**src/rtl/bdi_pkg.sv**
```systemverilog
// bdi_pkg: shared constants and types for the BDI decompressor slice.
// Holds the compression mode encodings, the B4D1 delta layout, the
// controller state type and a saturating-increment helper used by the
// optional statistics counters.
package bdi_pkg;

    localparam int WORD_WIDTH     = 32;
    localparam int DATA_FIELD     = 8 * WORD_WIDTH;
    localparam int PAIR_WORDS     = 16;
    localparam int DELTA_BASE_OFS = 32;
    localparam int DELTA_W        = 8;

    typedef logic [7:0] bdi_mode_t;

    localparam bdi_mode_t MODE_RAW  = 8'h00;
    localparam bdi_mode_t MODE_ZERO = 8'h01;
    localparam bdi_mode_t MODE_REP  = 8'h02;
    localparam bdi_mode_t MODE_B4D1 = 8'h04;

    typedef enum logic [1:0] {
        IDLE,
        LOAD,
        BURST
    } dec_state_t;

    function automatic logic [31:0] sat_inc(input logic [31:0] v);
        return (&v) ? v : v + 32'd1;
    endfunction

endpackage

```
**src/rtl/bdi_decompressor_if.sv**
```systemverilog
// bdi_decompressor_if: request/response handshake bundle of the decompressor.
//   in_*  : request side (valid/ready, entry data, mode, base select, address, burst)
//   out_* : response side (valid/ready, word, index, last, err)
// Modports: master = requester/consumer (testbench or upstream), slave = decompressor.
interface bdi_decompressor_if;
    import bdi_pkg::*;

    logic                  in_valid;
    logic                  in_ready;
    logic [DATA_FIELD-1:0] in_data;
    bdi_mode_t             in_mode;
    logic [31:0]           in_base_one_hot;
    logic [3:0]            in_word_addr;
    logic                  in_burst;

    logic                  out_valid;
    logic                  out_ready;
    logic [WORD_WIDTH-1:0] out_word;
    logic [3:0]            out_word_idx;
    logic                  out_last;
    logic                  out_err;

    modport master (
        output in_valid, in_data, in_mode, in_base_one_hot, in_word_addr, in_burst,
        output out_ready,
        input  in_ready,
        input  out_valid, out_word, out_word_idx, out_last, out_err
    );

    modport slave (
        input  in_valid, in_data, in_mode, in_base_one_hot, in_word_addr, in_burst,
        input  out_ready,
        output in_ready,
        output out_valid, out_word, out_word_idx, out_last, out_err
    );

endinterface

```
**src/rtl/bdi_word_extract.sv**
```systemverilog
// bdi_word_extract: combinational reconstruction of one word from a
// compressed entry.
//   data  in  256  compressed entry
//   mode  in  8    compression mode
//   bohot in  16   per-word implicit-zero-base select
//   idx   in  4    word index within the pair
//   word  out 32   reconstructed word (0 when err)
//   err   out 1    illegal mode, or RAW index beyond the stored 8 words
module bdi_word_extract
    import bdi_pkg::*;
(
    input  logic [DATA_FIELD-1:0] data,
    input  bdi_mode_t             mode,
    input  logic [15:0]           bohot,
    input  logic [3:0]            idx,
    output logic [WORD_WIDTH-1:0] word,
    output logic                  err
);

    logic [7:0]            lsb_raw;
    logic [7:0]            lsb_delta;
    logic [DELTA_W-1:0]    delta;
    logic [WORD_WIDTH-1:0] base;

    assign lsb_raw   = {idx[2:0], 5'b0};
    assign lsb_delta = 8'(DELTA_BASE_OFS) + {1'b0, idx, 3'b0};
    assign delta     = data[lsb_delta +: DELTA_W];
    assign base      = data[WORD_WIDTH-1:0];

    always_comb begin
        word = '0;
        err  = 1'b0;
        case (mode)
            MODE_RAW: begin
                if (idx[3]) err = 1'b1;
                else        word = data[lsb_raw +: WORD_WIDTH];
            end
            MODE_ZERO: word = '0;
            MODE_REP:  word = base;
            MODE_B4D1: word = (bohot[idx] ? '0 : base)
                              + {{(WORD_WIDTH-DELTA_W){delta[DELTA_W-1]}}, delta};
            default:   err = 1'b1;
        endcase
    end

endmodule

```
**src/rtl/bdi_decompressor.sv**
```systemverilog
// bdi_decompressor: reconstructs words from a stored BDI-compressed entry.
// A request is captured into a stage register, decoded through
// bdi_word_extract and registered at the output: first word two cycles
// after acceptance. Burst requests then step one index per output handshake.
// Ports:
//   clk  in  clock
//   rst  in  asynchronous active-low reset
//   bus  slave modport of bdi_decompressor_if (request + response handshakes)
//   stat_raw/zero/rep/b4d1/err  out 32  per-mode accepted-request counters
//                                       (present only with BDI_STATS_EN defined)
//
// state | meaning
// IDLE  | waiting for a request; in_ready asserted
// LOAD  | entry held in stage register, first word being registered
// BURST | output word presented; index advances on each handshake
module bdi_decompressor
    import bdi_pkg::*;
(
    input  logic clk,
    input  logic rst,
    bdi_decompressor_if.slave bus
`ifdef BDI_STATS_EN
    ,
    output logic [31:0] stat_raw,
    output logic [31:0] stat_zero,
    output logic [31:0] stat_rep,
    output logic [31:0] stat_b4d1,
    output logic [31:0] stat_err
`endif
);

    dec_state_t            state;
    logic                  rdy_en;
    logic [DATA_FIELD-1:0] stg_data;
    bdi_mode_t             stg_mode;
    logic [15:0]           stg_bohot;
    logic [3:0]            stg_idx;
    logic                  stg_burst;

    logic                  out_valid_q;
    logic [WORD_WIDTH-1:0] out_word_q;
    logic [3:0]            out_idx_q;
    logic                  out_last_q;
    logic                  out_err_q;

    logic                  accept;
    logic                  hs;
    logic                  load_out;
    logic                  last_beat;
    logic [3:0]            ext_idx;
    logic [WORD_WIDTH-1:0] ext_word;
    logic                  ext_err;
    logic                  unused_bohot_hi;

    assign unused_bohot_hi = ^bus.in_base_one_hot[31:16];

    // rdy_en keeps in_ready low for the first cycle out of reset.
    assign bus.in_ready = rdy_en && (state == IDLE) && (!out_valid_q || bus.out_ready);
    assign accept       = bus.in_valid && bus.in_ready;
    assign hs           = out_valid_q && bus.out_ready;

    // In BURST the extractor looks one index ahead so the next word is ready
    // to be registered on the same edge as the current handshake.
    assign ext_idx   = (state == BURST) ? stg_idx + 4'd1 : stg_idx;
    assign load_out  = (state == LOAD) || ((state == BURST) && hs && !out_last_q);
    assign last_beat = ext_err || !stg_burst
                       || (ext_idx == ((stg_mode == MODE_RAW) ? 4'd7 : 4'd15));

    bdi_word_extract u_extract (
        .data  (stg_data),
        .mode  (stg_mode),
        .bohot (stg_bohot),
        .idx   (ext_idx),
        .word  (ext_word),
        .err   (ext_err)
    );

    always_ff @(posedge clk or negedge rst) begin
        if (!rst) begin
            state       <= IDLE;
            rdy_en      <= 1'b0;
            stg_data    <= '0;
            stg_mode    <= MODE_RAW;
            stg_bohot   <= '0;
            stg_idx     <= '0;
            stg_burst   <= 1'b0;
            out_valid_q <= 1'b0;
            out_word_q  <= '0;
            out_idx_q   <= '0;
            out_last_q  <= 1'b0;
            out_err_q   <= 1'b0;
        end else begin
            rdy_en <= 1'b1;

            if (load_out) begin
                out_valid_q <= 1'b1;
                out_word_q  <= ext_word;
                out_idx_q   <= ext_idx;
                out_last_q  <= last_beat;
                out_err_q   <= ext_err;
            end else if (hs) begin
                out_valid_q <= 1'b0;
            end

            case (state)
                IDLE: begin
                    if (accept) begin
                        stg_data  <= bus.in_data;
                        stg_mode  <= bus.in_mode;
                        stg_bohot <= bus.in_base_one_hot[15:0];
                        stg_idx   <= bus.in_burst ? 4'd0 : bus.in_word_addr;
                        stg_burst <= bus.in_burst;
                        state     <= LOAD;
                    end
                end
                LOAD: state <= BURST;
                BURST: begin
                    if (hs) begin
                        if (out_last_q) state <= IDLE;
                        else            stg_idx <= ext_idx;
                    end
                end
                default: state <= IDLE;
            endcase
        end
    end

    assign bus.out_valid    = out_valid_q;
    assign bus.out_word     = out_word_q;
    assign bus.out_word_idx = out_idx_q;
    assign bus.out_last     = out_last_q;
    assign bus.out_err      = out_err_q;

`ifdef BDI_STATS_EN
    always_ff @(posedge clk or negedge rst) begin
        if (!rst) begin
            stat_raw  <= '0;
            stat_zero <= '0;
            stat_rep  <= '0;
            stat_b4d1 <= '0;
            stat_err  <= '0;
        end else if (accept) begin
            case (bus.in_mode)
                MODE_RAW:  stat_raw  <= sat_inc(stat_raw);
                MODE_ZERO: stat_zero <= sat_inc(stat_zero);
                MODE_REP:  stat_rep  <= sat_inc(stat_rep);
                MODE_B4D1: stat_b4d1 <= sat_inc(stat_b4d1);
                default:   stat_err  <= sat_inc(stat_err);
            endcase
        end
    end
`endif

endmodule

```
**src/flat_wrapper.sv**
```systemverilog
// flat-port wrapper written by rule: the top's interface ports become plain ports
module bdi_decompressor_flat import bdi_pkg::*;
  (clk, rst, bus_in_valid, bus_in_data, bus_in_mode, bus_in_base_one_hot, bus_in_word_addr, bus_in_burst, bus_out_ready, bus_in_ready, bus_out_valid, bus_out_word, bus_out_word_idx, bus_out_last, bus_out_err);
  bdi_decompressor_if bus_i ();
  input  logic clk;
  input  logic rst;
  input wire logic [$bits(bus_i.in_valid)-1:0] bus_in_valid;
  input wire logic [$bits(bus_i.in_data)-1:0] bus_in_data;
  input wire logic [$bits(bus_i.in_mode)-1:0] bus_in_mode;
  input wire logic [$bits(bus_i.in_base_one_hot)-1:0] bus_in_base_one_hot;
  input wire logic [$bits(bus_i.in_word_addr)-1:0] bus_in_word_addr;
  input wire logic [$bits(bus_i.in_burst)-1:0] bus_in_burst;
  input wire logic [$bits(bus_i.out_ready)-1:0] bus_out_ready;
  output wire logic [$bits(bus_i.in_ready)-1:0] bus_in_ready;
  output wire logic [$bits(bus_i.out_valid)-1:0] bus_out_valid;
  output wire logic [$bits(bus_i.out_word)-1:0] bus_out_word;
  output wire logic [$bits(bus_i.out_word_idx)-1:0] bus_out_word_idx;
  output wire logic [$bits(bus_i.out_last)-1:0] bus_out_last;
  output wire logic [$bits(bus_i.out_err)-1:0] bus_out_err;
  assign bus_i.in_valid = bus_in_valid;
  assign bus_i.in_data = bus_in_data;
  assign bus_i.in_mode = bus_in_mode;
  assign bus_i.in_base_one_hot = bus_in_base_one_hot;
  assign bus_i.in_word_addr = bus_in_word_addr;
  assign bus_i.in_burst = bus_in_burst;
  assign bus_i.out_ready = bus_out_ready;
  assign bus_in_ready = bus_i.in_ready;
  assign bus_out_valid = bus_i.out_valid;
  assign bus_out_word = bus_i.out_word;
  assign bus_out_word_idx = bus_i.out_word_idx;
  assign bus_out_last = bus_i.out_last;
  assign bus_out_err = bus_i.out_err;
  bdi_decompressor u_core (.clk(clk), .rst(rst), .bus(bus_i));
endmodule
```
**config.mk**
```make
export PLATFORM = ihp-sg13g2
export DESIGN_NAME = bdi_decompressor_flat
export DESIGN_NICKNAME = d
export VERILOG_FILES = /design/src/rtl/bdi_pkg.sv /design/src/rtl/bdi_decompressor_if.sv /design/src/rtl/bdi_word_extract.sv /design/src/rtl/bdi_decompressor.sv /design/src/flat_wrapper.sv
export SDC_FILE = /design/constraint.sdc
export NUM_CORES = 1
export LEC_CHECK = 0
export ABC_AREA = 1
export BUFFER_PORTS_ARGS = -buffer_cell sg13g2_buf_2
export CAP_MARGIN = 20
export CORE_MARGIN = 35
export CORE_UTILIZATION = 43
export DETAILED_ROUTE_END_ITERATION = 10
export SYNTH_ARGS = -nofsm -noshare
export SYNTH_HDL_FRONTEND = slang
export SYNTH_HIERARCHICAL = 1
export SYNTH_SLANG_ARGS = --single-unit
```
**constraint.sdc**
```tcl
create_clock -name clk -period 5.9 [get_ports clk]
set_input_delay 0.885 -clock clk [delete_from_list [all_inputs] [get_ports clk]]
set_output_delay 0.885 -clock clk [all_outputs]
set_load 0.02 [all_outputs]
```
* Word level (Yosys, flattened, before mapping)
Index checks and enable logic that the tools add are counted.
** Cells by class
- Eq/ne operators :: 10
- Magnitude comparators :: 1
- Multiplexer cells :: 20
- Add/subtract/negate cells :: 3
- Reductions and logical operators :: 21
- Shift operators :: 2
** Operator list (number)
- indexed part select 256 x 9 -> 32 bit :: 1
- indexed part select 256 x 9 -> 8 bit :: 1
- one-hot mux 32 bit (3 select lines) :: 1
- two-way mux 32 bit :: 2
- adder 32 bit :: 1
- two-way mux 4 bit :: 6
- adder 6 x 7 -> 8 bit, first input constant :: 1
- equality test 8 x 1 -> 1 bit, second input constant :: 1
- equality test 8 x 2 -> 1 bit, second input constant :: 1
- equality test 8 x 3 -> 1 bit, second input constant :: 1
- logical NOT 8 bit :: 1
- one-hot mux 4 bit (2 select lines) :: 1
- logical AND 1 bit :: 6
- two-way mux 2 bit :: 3
- != test 2 x 1 -> 1 bit, second input constant :: 3
- one-hot mux 2 bit (3 select lines) :: 1
- < comparator 4 x 5 -> 1 bit, second input constant :: 1
- adder 4 x 1 -> 4 bit, second input constant :: 1
- binary-select mux 1 bit (select 4 bit) :: 1
- equality test 4 bit :: 1
- logical OR 1 bit :: 4
- two-way mux 1 bit :: 4
- AND reduction 4 bit :: 1
- nonzero test 2 bit :: 2
- other kinds (9) :: 11
** Word-level totals
- Logic and storage cells :: 69
- Input port bits :: 305
- Flip-flop bits (word level) :: 327
- Output and inout bits :: 40

* Depth between registers and ports, before layout
Gate-level depths: netlist of the first run.
- Word-level depth :: 7
- Mapped depth :: 44

* Modules after synthesis
The synthesis of the first run kept the hierarchy.
** By module, submodules not included
- bdi_decompressor :: cells each 766, instances 1, area each 23242.5 um^2, seq. area each 16019.3 um^2
- bdi_word_extract :: cells each 1079, instances 1, area each 9677.3 um^2, seq. area each 0.0 um^2

* Worst setup path after synthesis of the first run
OpenSTA, ideal clock, no wires.
- Path type :: register -> register
- From :: register u_core.state[1]
- To :: register u_core.out_word_q[31] (netlist: u_core/bus.out_word[31])
- Data required time :: 5.777 ns
- Buffers on the path :: 3
- Cell stages (with the launch flop) :: 44
- Clock period less this slack :: 3.207 ns
- Setup time :: 0.123 ns
- Path slack :: 2.693 ns
- Data arrival time :: 3.084 ns
- Cell sequence :: dfrbpq_1 nand2_2 inv_8 nand3_1 o21ai_1 buf_16 inv_8 buf_16 nand2_2 nand3_1 nand3_1 nand3_1 nand2_2 buf_8 nand3_1 o21ai_1 nand2_2 nand3_1 [8 not listed] nand3_1 nand2_2 nand3_1 nand2_2 nand2_2 nand2_2 nand2_2 nand2_2 nand2_2 nand2_2 nand2_2 nand2_2 nand2_2 nand2_1 nand2_1 nand3_1 nand2_1 mux2_2
** On the way
- Word-level cells in the longest chain between the ends :: 7
- Elaborated cells between the ends (all ways) :: 15
** Ends and longest elaborated chain
- start, declared :: line bdi_decompressor.sv:32 : dec_state_t state;
- start signal, assigned :: line bdi_decompressor.sv:80 : state <= IDLE;
- start signal, assigned :: line bdi_decompressor.sv:113 : state <= LOAD;
- start signal, assigned :: line bdi_decompressor.sv:116 : LOAD: state <= BURST;
- equality test 2 bit * :: line bdi_decompressor.sv:64 : assign ext_idx = (state == BURST) ? stg_idx + 4'd1 : stg_idx;
- two-way mux 4 bit * :: line bdi_decompressor.sv:64
- named net u_core.ext_idx[2] :: line bdi_decompressor.sv:50 : logic [3:0] ext_idx;
- parallel branches: the longest is 4 deep, another holds adder 32 bit
- one-hot mux 32 bit (3 select lines) * :: line bdi_word_extract.sv:33 : case (mode)
- named net u_core.ext_word[31] :: line bdi_decompressor.sv:51 : logic [WORD_WIDTH-1:0] ext_word;
- end signal, assigned :: line bdi_decompressor.sv:97 : out_word_q <= ext_word;
- end, declared :: line bdi_decompressor.sv:41 : logic [WORD_WIDTH-1:0] out_word_q;
Mark *: on every way through the listed nets, which the timed path passes. The select of a mux whose other input is x is not followed.
A chain may end at the register's enable or synchronous reset.

* Worst setup path after layout of the first run
Ends and elaborated chain as after synthesis.

==> metrics.csv, run 1 <==
stage,metric,value,unit
status,run_status,finished clean,
place,placer_congestion_estimate,0.576,
final_layout,area_growth,15.8,%
routing,finalWirelength,91500,um
place,port_buffers,328,
place,place.detailed.hpwl,77900,um
routing,metal4_wirelength,4230,um
clocking,cts_hold_buf,0,
yosys,synth.avg_cell_area,17.8,um^2
global_routing,antenna_violations_before_repair,0,
clocking,clock_tree.buffer_depth,3,
sta,rsz0062_at_grt,false,
final_layout,finish.instance_area,0.0381,mm^2
final_layout,number_of_antenna_cells_inserted,0,
worst_setup_path,crit_path_start,u_core/state[1],
floorplanning,well_tap_count,0,
worst_setup_path,reg2reg_from,u_core/state[1],
place,dp_slack,1560,ps
global_routing,global_route_wire_length_before_repair,128000,um
worst_setup_path,cp_dominant_cell_by_count,sg13g2_nand2_2,
clocking,cts_buffers,50,
final_layout,filler_cell_count,4226,
routing,highest_layer,Metal5,
floorplanning,row_count,72,
worst_setup_path,slowest_delay,280,ps
clocking,cts_tree,done,
pwr,ir_drop,3.74,mV
sta,relSlewSlack,74.9,%
worst_setup_path,cp_data_arrival_time,4650,ps
clocking,worst_skew_pair.late_latency,340,ps
floorplanning,dieArea,0.120,mm^2
yosys,ys.warnings.count,5,
yosys,total_standard_cell_area_after_synthesis,0.0329,mm^2
final_layout,multi_input_area,0.0145,mm^2
global_routing,maximum_number_of_pins_on_one_net_before_global_route_repair,9,
place,dpl-instance-area,0.0357,mm^2
clocking,h-tree-depth,3,
clocking,cts.clk_slew.worst_paths,30,ps
yosys,synth_fp_nets,2150,
worst_setup_path,critical_path_type,flip-flop to flip-flop,
routing,total_vias_in_the_final_route,15300,
routing,route.detailed.drc,0,
sta,report.final.slew_viol_count,0,
yosys,ys_seq_area_share,48.7,%
routing,antenna_left,0,
sta,worst_slew_pin_slew,630,ps
clocking,cts_root_buf,sg13g2_buf_8,
pwr,post-layout-total-power,5050,uW
worst_setup_path,timing.critical_path.fanout_max,8,
worst_setup_path,worst_setup_path_end_kind,flip-flop,
clocking,cts_resized,0,
sta,fin_setup_tns,0,ps
routing,metal2Wirelength,42000,um
pwr,p_per_area,132,mW/mm^2
worst_setup_path,timing.critical_path.from_type,flip-flop,
yosys,ys_seq_elements,327,
global_routing,vias_in_the_first_global_route,15600,
global_routing,grt_use_total,9.58,%
routing,drt-initial-drc-count,1043,
sta,setup_ws,1470,ps
routing,drt_pass1_iterations,5,
floorplanning,ios,345,
pwr,p_leak,2.56,uW
sta,period_share,75.1,%
routing,routed-wl-metal3,45200,um
floorplanning,chipHeight,347,um
sta,worst_clock_skew,11.1,ps
sta,fmax,0.226,GHz
floorplanning,start_util,43.8,%
routing,avgRoutedWirePerCell,39.3,um
job,max_cap_violations,0,
clocking,post-cts-setup-buffer-count,0,
worst_setup_path,timing.reg2reg.worst_path_depth,42,
clocking,clock-sinks,327,
worst_setup_path,crit_path_top_delay_cell,sg13g2_inv_1,
sta,setup_viol_count_final,0,
global_routing,global_route.overflow_total,0,
yosys,synth_cells,1845,
final_layout,post_route_cells_drive_above_1_share,19.5,%
final_layout,seqCellArea,0.0160,mm^2
final_layout,final_net_count,2627,
worst_hold_path,hold_critical_path_depth,2,
floorplanning,core_area,0.0752,mm^2
sta,finalWorstPathRequiredPeriod,4430,ps
routing,viasPerCell,6.57,
worst_hold_path,holdCritPathClass,flip-flop to flip-flop,
yosys,post_synth_num_cell_types,34,
sta,fanout_violations,0,
worst_setup_path,required,6120,ps
floorplanning,die_w,347,um
worst_hold_path,hold_path.startpoint,u_core/stg_burst,
sta,timing.final.hold_violations,0,
## cells in the final DEF, fill, tap and decap left out, types with 3 or more instances in the layout
cell type and n:
sg13g2_buf_2 330, sg13g2_dfrbpq_1 327, sg13g2_mux2_1 312, sg13g2_nand2_1 302, sg13g2_buf_1 217, sg13g2_nand3_1 170, sg13g2_a21oi_1 133, sg13g2_o21ai_1 104
sg13g2_inv_1 95, sg13g2_a22oi_1 66, sg13g2_nor2_1 54, sg13g2_buf_16 48, sg13g2_nand2_2 47, sg13g2_xnor2_1 36, sg13g2_nor3_1 11, sg13g2_nor2b_1 11
sg13g2_buf_8 9, sg13g2_mux2_2 9, sg13g2_a21o_1 8, sg13g2_nand4_1 6, sg13g2_and2_1 6, sg13g2_nand3b_1 5, sg13g2_xor2_1 4, sg13g2_inv_4 3
sg13g2_inv_8 3, sg13g2_nand2b_1 3
## registers in the layout, summed over array words and instances (netlist names), 2 cells and up
name	flops
u_core/stg_data	256
u_core/bus.out_word	32
u_core/stg_bohot	16
u_core/stg_mode	8
u_core/bus.out_word_idx	4
u_core/stg_idx	4
u_core/state	2
## kinds of logic after synthesis
group	count (synthesis)	share of synthesized area (%)
and+or+nand+nor	620	15.5
DFF	327	48.7
muxes	321	17.7
AOI/OAI and AO/OA	313	9.10
buffers and inverters	223	7.19
xor gates and xnor gates	40	1.76
other	1	0.0220
## final timing paths
kind                       slack [ps]                      end
setup / recovery                 1470  u_core/bus.out_word[31]
hold / removal                    290         u_core/stg_burst
setup reg to reg                 1470  u_core/bus.out_word[31]
hold reg to reg                   290         u_core/stg_burst
max in group asynchronous        3530     u_core/stg_data[231]
min in group asynchronous         800     u_core/bus.out_valid
## worst max-delay path, delay by kind of cell, from the launching register on
family | cells | cell delay [ps]
xor+xnor | 2 | 330
buf+inv | 6 | 1120
flops | 1 | 220
mux | 1 | 150
simple gates | 33 | 2470
## area by class of cell
cell class | count | area share (%)
Timing Repair Buffer | 547 | 12.0
Clock inverter | 1 | 0.0143
Sequential cell | 327 | 42.0
Clock buffer | 57 | 6.27
Tie cell | 1 | 0.0190
Inverter | 101 | 1.59
Multi-Input combinational cell | 1294 | 38.1
## Yosys cell counts
cell type	instances	area [um^2]
sg13g2_dfrbpq_1	327	16000
sg13g2_mux2_1	312	5660
sg13g2_nand2_1	302	2190
sg13g2_nand3_1	170	1540
sg13g2_a21oi_1	133	1210
sg13g2_o21ai_1	104	943
sg13g2_inv_1	94	512
sg13g2_a22oi_1	66	716
sg13g2_buf_1	55	399
sg13g2_nor2_1	54	392
sg13g2_nand2_2	47	512
sg13g2_buf_8	36	849
sg13g2_xnor2_1	36	523
sg13g2_buf_4	16	232
sg13g2_buf_2	11	99.8
sg13g2_nor2b_1	11	99.8
sg13g2_nor3_1	11	99.8
sg13g2_mux2_2	9	180
sg13g2_a21o_1	8	102
sg13g2_and2_1	6	54.4
sg13g2_nand4_1	6	65.3
sg13g2_nand3b_1	5	63.5
sg13g2_buf_16	4	181
sg13g2_xor2_1	4	58.1
sg13g2_inv_4	3	32.7
sg13g2_inv_8	3	54.4
sg13g2_nand2b_1	3	27.2
sg13g2_a21oi_2	2	29.0
sg13g2_nor2_2	2	21.8
sg13g2_and3_1	1	12.7
sg13g2_inv_2	1	7.26
sg13g2_nor4_1	1	10.9
sg13g2_or4_1	1	14.5
sg13g2_tiehi	1	7.26
## metal layers
metal,global-route usage (%),up-vias
Metal5,0,-
Metal4,0.262,14
Metal3,17.1,568
Metal2,21.3,7171
Metal1,-,7550
## per-stage QoR
stage	hold WS [ps]	instances	util, %
2_1_floorplan	265	1845	-
3_3_place_gp	282	2270	47.5
3_5_place_dp	285	2270	47.5
4_1_cts	293	2328	50.7
5_1_grt	316	2328	50.7
6_report	291	2328	50.7
## where the power goes
| group | internal (uW) | switching, uW | total [uW] |
|---|---|---|---|
| combinational | 52.9 | 54.2 | 107 |
| sequential | 2990 | 0.0647 | 2990 |
| clock | 1290 | 662 | 1950 |
| total | 4330 | 716 | 5050 |
Power figures use the tool's default switching activity.
==> run 2: changes to the inputs <==
Settings changed: PLACE_DENSITY from default to 0.67.
Clock period 5.9 ns to 3.9 ns, I/O delays scaled along.
==> run 2 against run 1 <==
  * Sequential share of layout area is 0.74 points lower
  * Clock power rose by 51%
  * Hold slack gained 9.2 ps
  * Die area unchanged
  * Non-clock buffer count increased by 59
  * Maximum frequency grew 22%
  * Global-route usage increased by 0.062 points
  * Critical path depth increased by 1
  * Utilization is 0.92 points higher
  * Final cell count up 2.5%
  * Register-to-register slack lost 1200 ps
  * Count of clock-buffer cells in the layout stayed put
  * Critical path type unchanged
  * Critical endpoint unchanged
==> metrics.csv, run 2 (synthesis gave the netlist of run 1 again) <==
stage,metric,value,unit,change
sta,fin_setup_tns,0,ps,unchanged
worst_setup_path,slowest_delay,200,ps,was 280 ps
worst_setup_path,r2r_end,u_core/bus.out_word[31],,unchanged
final_layout,layout_commonest_cell,sg13g2_buf_2,,unchanged
worst_hold_path,holdCritPathClass,flip-flop to flip-flop,,unchanged
worst_setup_path,reg2reg_from,u_core/state[0],,was u_core/state[1]
worst_setup_path,critical_path.endpoint,u_core/bus.out_word[31],,unchanged
routing,route.detailed.drc,0,,unchanged
global_routing,grt_use_total,9.64,%,was 9.58%
global_routing,global_route.overflow_total,0,,unchanged
place,port_buffers,328,,unchanged
place,place.detailed.hpwl,78500,um,"was 77,900 um"
worst_setup_path,timing.critical_path.fanout_max,7,,was 8
clocking,cts_buffers,50,,unchanged
routing,antenna_left,0,,unchanged
floorplanning,chipHeight,347,um,unchanged
sta,timing.final.hold_violations,0,,unchanged
worst_setup_path,critical_path_type,flip-flop to flip-flop,,unchanged
routing,total_vias_in_the_final_route,15700,,was 15.3k
sta,fanout_violations,0,,unchanged
routing,avgRoutedWirePerCell,38.9,um,was 39.3 um
final_layout,largest_register_ffs,256,,unchanged
floorplanning,well_tap_count,0,,unchanged
sta,setup_viol_count_final,0,,unchanged
pwr,p_per_area,197,mW/mm^2,was 132 mW/mm^2
clocking,cts_root_buf,sg13g2_buf_8,,unchanged
final_layout,filler_cell_count,4216,,"was 4,226"
pwr,post-layout-total-power,7640,uW,was 5050 uW
worst_setup_path,rrSetupSlack,270,ps,was 1470 ps
floorplanning,row_count,72,,unchanged
pwr,ir_drop,3.37,mV,was 3.74 mV
worst_setup_path,timing.critical_path.from_type,flip-flop,,unchanged
place,dpl-instance-area,0.0361,mm^2,was 0.0357 mm^2
final_layout,finish.instance_area,0.0388,mm^2,was 0.0381 mm^2
status,run_status,finished clean,,unchanged
final_layout,area_growth,17.9,%,was 15.8%
routing,finalWirelength,92800,um,"was 91,500 um"
final_layout,final_net_count,2686,,"was 2,627"
routing,viasPerCell,6.57,,about the same
floorplanning,core_area,0.0752,mm^2,unchanged
worst_setup_path,critPathTopFamily,simple AND/OR/NAND/NOR gates,,unchanged
worst_setup_path,cp_dominant_cell_by_count,sg13g2_nand2_2,,unchanged
clocking,cts_tree,done,,unchanged
worst_setup_path,critical_path_depth,43,,was 42
worst_setup_path,timing.critical_path.buf_inv,10,,was 6
floorplanning,die_w,347,um,unchanged
job,max_cap_violations,0,,unchanged
worst_setup_path,crit_path_start,u_core/state[0],,was u_core/state[1]
place,dp_slack,2.75,ps,was 1560 ps
clocking,h-tree-depth,3,,unchanged
clocking,cts.clk_slew.worst_paths,30,ps,about the same
sta,relSlewSlack,80.9,%,was 74.9%
routing,drt_pass1_iterations,5,,unchanged
worst_setup_path,timing.reg2reg.worst_path_depth,43,,was 42
sta,period_share,93.1,%,was 75.1%
floorplanning,dieArea,0.120,mm^2,unchanged
final_layout,number_of_antenna_cells_inserted,0,,unchanged
clocking,clock-sinks,327,,unchanged
floorplanning,start_util,43.8,%,unchanged
sta,report.final.slew_viol_count,0,,unchanged
routing,drt-initial-drc-count,983,,"was 1,043"
sta,setup_ws,269,ps,was 1470 ps
clocking,cts_hold_buf,0,,unchanged
sta,worst_clock_skew,13.0,ps,was 11.1 ps
worst_setup_path,required,4120,ps,was 6120 ps
sta,fmax,0.275,GHz,was 0.226 GHz
worst_setup_path,crit_path_top_delay_cell,sg13g2_dfrbpq_2,,was sg13g2_inv_1
pwr,p_leak,2.53,uW,was 2.56 uW
final_layout,post_route_cells_drive_above_1_share,21.1,%,was 19.5%
global_routing,maximum_number_of_pins_on_one_net_before_global_route_repair,9,,unchanged
place,placer_congestion_estimate,0.585,,was 0.576
worst_setup_path,cp_data_arrival_time,3850,ps,was 4650 ps
sta,finalWorstPathRequiredPeriod,3630,ps,was 4430 ps
global_routing,global_route_wire_length_before_repair,130000,um,"was 128,000 um"
final_layout,regMostFlops,u_core/stg_data,,unchanged
final_layout,final_cell_mix,"sg13g2_buf_2, sg13g2_dfrbpq_1, sg13g2_mux2_1",,unchanged
clocking,worst_skew_pair.late_latency,330,ps,was 340 ps
global_routing,antenna_violations_before_repair,0,,unchanged
floorplanning,ios,345,,unchanged
global_routing,vias_in_the_first_global_route,16000,,was 15.6k
worst_setup_path,worst_setup_path_end_kind,flip-flop,,unchanged
clocking,clock_tree.buffer_depth,3,,unchanged
sta,worst_slew_pin_slew,478,ps,was 630 ps
run 2: worst min path at each step:
stage / start / end / slack (ps) / depth (start not counted)
floorplan: u_core/stg_burst / u_core/stg_burst / 270 / 2
global placement: u_core/stg_burst / u_core/stg_burst / 280 / 2
detailed placement: u_core/stg_burst / u_core/stg_burst / 290 / 2
CTS: u_core/stg_burst / u_core/stg_burst / 300 / 2
global route: u_core/stg_burst / u_core/stg_burst / 320 / 2
finish: u_core/stg_burst / u_core/stg_burst / 300 / 2
run 2: power by group:
group          internal, uW  switching (uW)
combinational          80.5            82.3
clock                  1950            1010
sequential             4520          0.0875
run 2: tightest hold or removal path: cells and delay by family, from the launching register on:
kind             cells  cell delay, ps
flip-flops           1             180
AND/OR/NAND/NOR      1              40
AO/OA/AOI/OAI        1              40
run 2: per-stage QoR:
stage | instances | util (%) | hold WS (ps)
global route | 2387 | 51.6 | 320
floorplan | 1845 | - | 265
finish | 2387 | 51.6 | 300
detailed placement | 2312 | 48.0 | 287
CTS | 2371 | 51.2 | 297
global placement | 2311 | 48.0 | 283
run 2: final cells by class:
| class | count | area, um^2 | area share [%] |
|---|---|---|---|
| flip-flops and latches | 327 | 16000 | 41.3 |
| multi-input cells | 1294 | 14600 | 37.5 |
| repair buffers | 606 | 5220 | 13.5 |
| clock buffers | 57 | 2390 | 6.16 |
| inverters | 101 | 608 | 1.57 |
| tie cells | 1 | 7.26 | 0.0187 |
| clock inverters | 1 | 5.44 | 0.0140 |
run 2: what timing repair did:
action | CTS | global route
setup buffers | 1 | 16
gates resized for setup | 0 | 36
endpoints found under the setup margin | 3 | 15
endpoints found under the hold margin | 0 | 0
pin swaps | 1 | 17
run 2: routing by layer:
layer,up-vias,global-route usage [%],wire length [um]
Metal1,7702,-,-
Metal2,7387,21.5,43000
Metal3,588,17.1,45500
Metal4,13,0.293,4120
Metal5,-,0.0308,152
==> run 3: changes to the inputs <==
Settings changed: SETUP_SLACK_MARGIN from default to 0.2.
Clock period 3.9 ns to 2.99 ns, I/O delays scaled along.
==> run 3 against run 2 <==
  * The run now ends with negative setup slack unresolved
  * Routed wire length increased by 2.4%
  * Register-to-register slack got worse by 910 ps
  * Critical path depth decreased by 1
  * Via count increased by 5.0%
  * Critical endpoint is now u_core/bus.out_word[2]
  * Largest power group unchanged
==> metrics.csv, run 3 (synthesis gave the netlist of run 1 again) <==
stage,metric,value,unit,change
status,run_status,finished with violations,,was finished clean
status,failed_checks,negative setup slack,,
worst_setup_path,timing.critical_path.buf_inv,30,,was 10
sta,fanout_violations,0,,unchanged
sta,rsz0062_at_grt,true,,
floorplanning,row_count,72,,unchanged
floorplanning,ios,345,,unchanged
global_routing,global_route.overflow_total,0,,unchanged
worst_setup_path,crit_path_top_delay_cell,sg13g2_nand3_1,,was sg13g2_dfrbpq_2
worst_setup_path,cp_data_arrival_time,3840,ps,was 3850 ps
worst_setup_path,r2r_end,u_core/bus.out_word[2],,was u_core/bus.out_word[31]
job,max_cap_violations,0,,unchanged
final_layout,largest_register_ffs,256,,unchanged
place,port_buffers,328,,unchanged
floorplanning,die_w,347,um,unchanged
worst_setup_path,cp_dominant_cell_by_count,sg13g2_buf_1,,was sg13g2_nand2_2
worst_setup_path,critPathTopFamily,buffers and inverters,,was simple AND/OR/NAND/NOR gates
clocking,worst_skew_pair.late_latency,340,ps,was 330 ps
pwr,comb_pwr_share,2.1,%,about the same
floorplanning,core_area,0.0752,mm^2,unchanged
routing,total_vias_in_the_final_route,16500,,was 15.7k
sta,setup_viol_count_final,21,,was 0
pwr,sequentialPowerShare,59.3,%,was 59.2%
final_layout,area_growth,23.6,%,was 17.9%
routing,finalWirelength,95100,um,"was 92,800 um"
sta,finalWorstPathRequiredPeriod,3630,ps,about the same
floorplanning,start_util,43.8,%,unchanged
global_routing,antenna_violations_before_repair,0,,unchanged
sta,timing.final.hold_violations,0,,unchanged
worst_setup_path,timing.critical_path.from_type,flip-flop,,unchanged
sta,worst_clock_skew,7.40,ps,was 13.0 ps
worst_setup_path,critical_path_type,flip-flop to flip-flop,,unchanged
final_layout,regMostFlops,u_core/stg_data,,unchanged
pwr,cellInternalPower,8550,uW,was 6550 uW
sta,period_share,121,%,was 93.1%
pwr,switching_share,14.1,%,was 14.2%
worst_setup_path,timing.reg2reg.worst_path_depth,42,,was 43
clocking,cts_root_buf,sg13g2_buf_8,,unchanged
routing,route.detailed.drc,0,,unchanged
floorplanning,well_tap_count,0,,unchanged
final_layout,number_of_antenna_cells_inserted,0,,unchanged
sta,worst_slew_pin_slew,372,ps,was 478 ps
routing,antenna_left,0,,unchanged
final_layout,seqCellArea,0.0160,mm^2,unchanged
clocking,cts_tree,done,,unchanged
routing,metal2Wirelength,44600,um,"was 43,000 um"
routing,drt-initial-drc-count,1063,,was 983
routing,drt_pass1_iterations,6,,was 5
worst_setup_path,reg2reg_from,u_core/state[0],,unchanged
routing,metal4_wirelength,4470,um,was 4120 um
place,place.detailed.hpwl,79900,um,"was 78,500 um"
final_layout,finalNonFillerCells,2601,,"was 2,387"
worst_setup_path,required,3200,ps,was 4120 ps
worst_setup_path,rrSetupSlack,-640,ps,was 270 ps
worst_hold_path,hold_path.startpoint,u_core/stg_burst,,unchanged
place,placer_congestion_estimate,0.578,,was 0.585
sta,setup_ws,-639,ps,was 269 ps
final_layout,final_cell_mix,"sg13g2_buf_1, sg13g2_buf_2, sg13g2_dfrbpq_1",,"was sg13g2_buf_2, sg13g2_dfrbpq_1, sg13g2_mux2_1"
pwr,ir_drop,8.40,mV,was 3.37 mV
worst_setup_path,worst_setup_path_end_kind,flip-flop,,unchanged
pwr,p_leak,2.43,uW,was 2.53 uW
final_layout,post_route_cells_drive_above_1_share,20.8,%,was 21.1%
worst_hold_path,holdCritPathClass,flip-flop to flip-flop,,unchanged
clocking,clock_tree.buffer_depth,3,,unchanged
global_routing,global_route_wire_length_before_repair,134000,um,"was 130,000 um"
final_layout,filler_cell_count,4121,,"was 4,216"
global_routing,grt_use_total,9.89,%,was 9.64%
worst_hold_path,hold_critical_path_depth,2,,unchanged
pwr,switching_power,1400,uW,was 1090 uW
worst_setup_path,critical_path_depth,42,,was 43
pwr,post-layout-total-power,9950,uW,was 7640 uW
routing,highest_layer,Metal5,,unchanged
clocking,clock-sinks,327,,unchanged
clocking,cts_buffers,50,,unchanged
worst_hold_path,hold_end,u_core/stg_burst,,unchanged
floorplanning,dieArea,0.120,mm^2,unchanged
routing,routed-wl-metal3,45900,um,"was 45,500 um"
sta,report.final.slew_viol_count,0,,unchanged
pwr,p_per_area,244,mW/mm^2,was 197 mW/mm^2
routing,viasPerCell,6.33,,was 6.57
final_layout,multi_input_area,0.0146,mm^2,about the same
sta,fin_worst_hold_slack,289,ps,was 300 ps
worst_setup_path,timing.critical_path.fanout_max,7,,unchanged
sta,fmax,0.276,GHz,was 0.275 GHz
final_layout,final_net_count,2900,,"was 2,686"
clocking,cts_hold_buf,0,,unchanged
global_routing,maximum_number_of_pins_on_one_net_before_global_route_repair,9,,unchanged
final_layout,layout_commonest_cell,sg13g2_buf_1,,was sg13g2_buf_2
place,numPlacedInstances,2498,,"was 2,312"
pwr,portion_of_total_power_attributed_to_the_clock_network,38.6,%,was 38.7%
clocking,h-tree-depth,3,,unchanged
global_routing,vias_in_the_first_global_route,16700,,was 16.0k
routing,avgRoutedWirePerCell,36.5,um,was 38.9 um
clocking,cts.clk_slew.worst_paths,30,ps,about the same
worst_setup_path,slowest_delay,200,ps,about the same
floorplanning,chipHeight,347,um,unchanged
sta,relSlewSlack,85.2,%,was 80.9%
-- run 3: power by group through the flow --
stage	clock network [uW]	logic [uW]	registers, uW
floorplan	0	1.10	5960
global placement	0	202	5950
detailed placement	0	208	5950
CTS	3850	210	5900
global route	4010	225	5900
finish	3840	210	5900
-- run 3: metrics by stage --
step / util (%) / instance area [um^2] / worst slack [ps] / setup TNS [ps]
finish: 54.1 / 40700 / -639 / -8530
global route: 54.1 / 40700 / -853 / -13560
CTS: 53.8 / 40500 / -394 / -4900
detailed placement: 50.3 / 37900 / -409 / -4820
global placement: 50.3 / 37900 / -332 / -3290
floorplan: - / 32900 / -178 / -1030
-- run 3: how the worst max path moves through the flow --
| stage | startpoint | slack [ps] | end |
|---|---|---|---|
| floorplan | u_core/state[0] | -180 | u_core/bus.out_word[31] |
| global placement | u_core/state[0] | -330 | u_core/bus.out_word[31] |
| detailed placement | u_core/state[0] | -410 | u_core/bus.out_word[30] |
| CTS | u_core/state[0] | -390 | u_core/bus.out_word[30] |
| global route | u_core/state[0] | -850 | u_core/bus.out_word[2] |
| finish | u_core/state[0] | -640 | u_core/bus.out_word[2] |
-- run 3: metal layers --
metal / track usage (%) / vias up
Metal1: - / 8128
Metal2: 22.6 / 7712
Metal3: 17.3 / 625
Metal4: 0.169 / 8
Metal5: 0 / -
-- run 3: what timing repair did --
action | in CTS | in global routing
pin swaps | 4 | 16
gates resized for setup | 8 | 24
setup endpoints to repair | 20 | 27
setup buffers | 26 | 19
cloned | 0 | 0
-- run 3: worst reg2reg max path, delay by kind of cell, from the launching register on --
family	cells	stage delay [ps]
compound gates	4	360
buf+inv	30	2150
xor+xnor	1	110
simple gates	6	590
flops	1	190
mux	1	140
-- run 3: area by class of cell --
class | count | area share (%)
flip-flops and latches | 327 | 39.4
multi-input cells | 1294 | 35.9
repair buffers | 820 | 17.4
clock buffers | 57 | 5.87
inverters | 101 | 1.49
tie cells | 1 | 0.0178
clock inverters | 1 | 0.0134
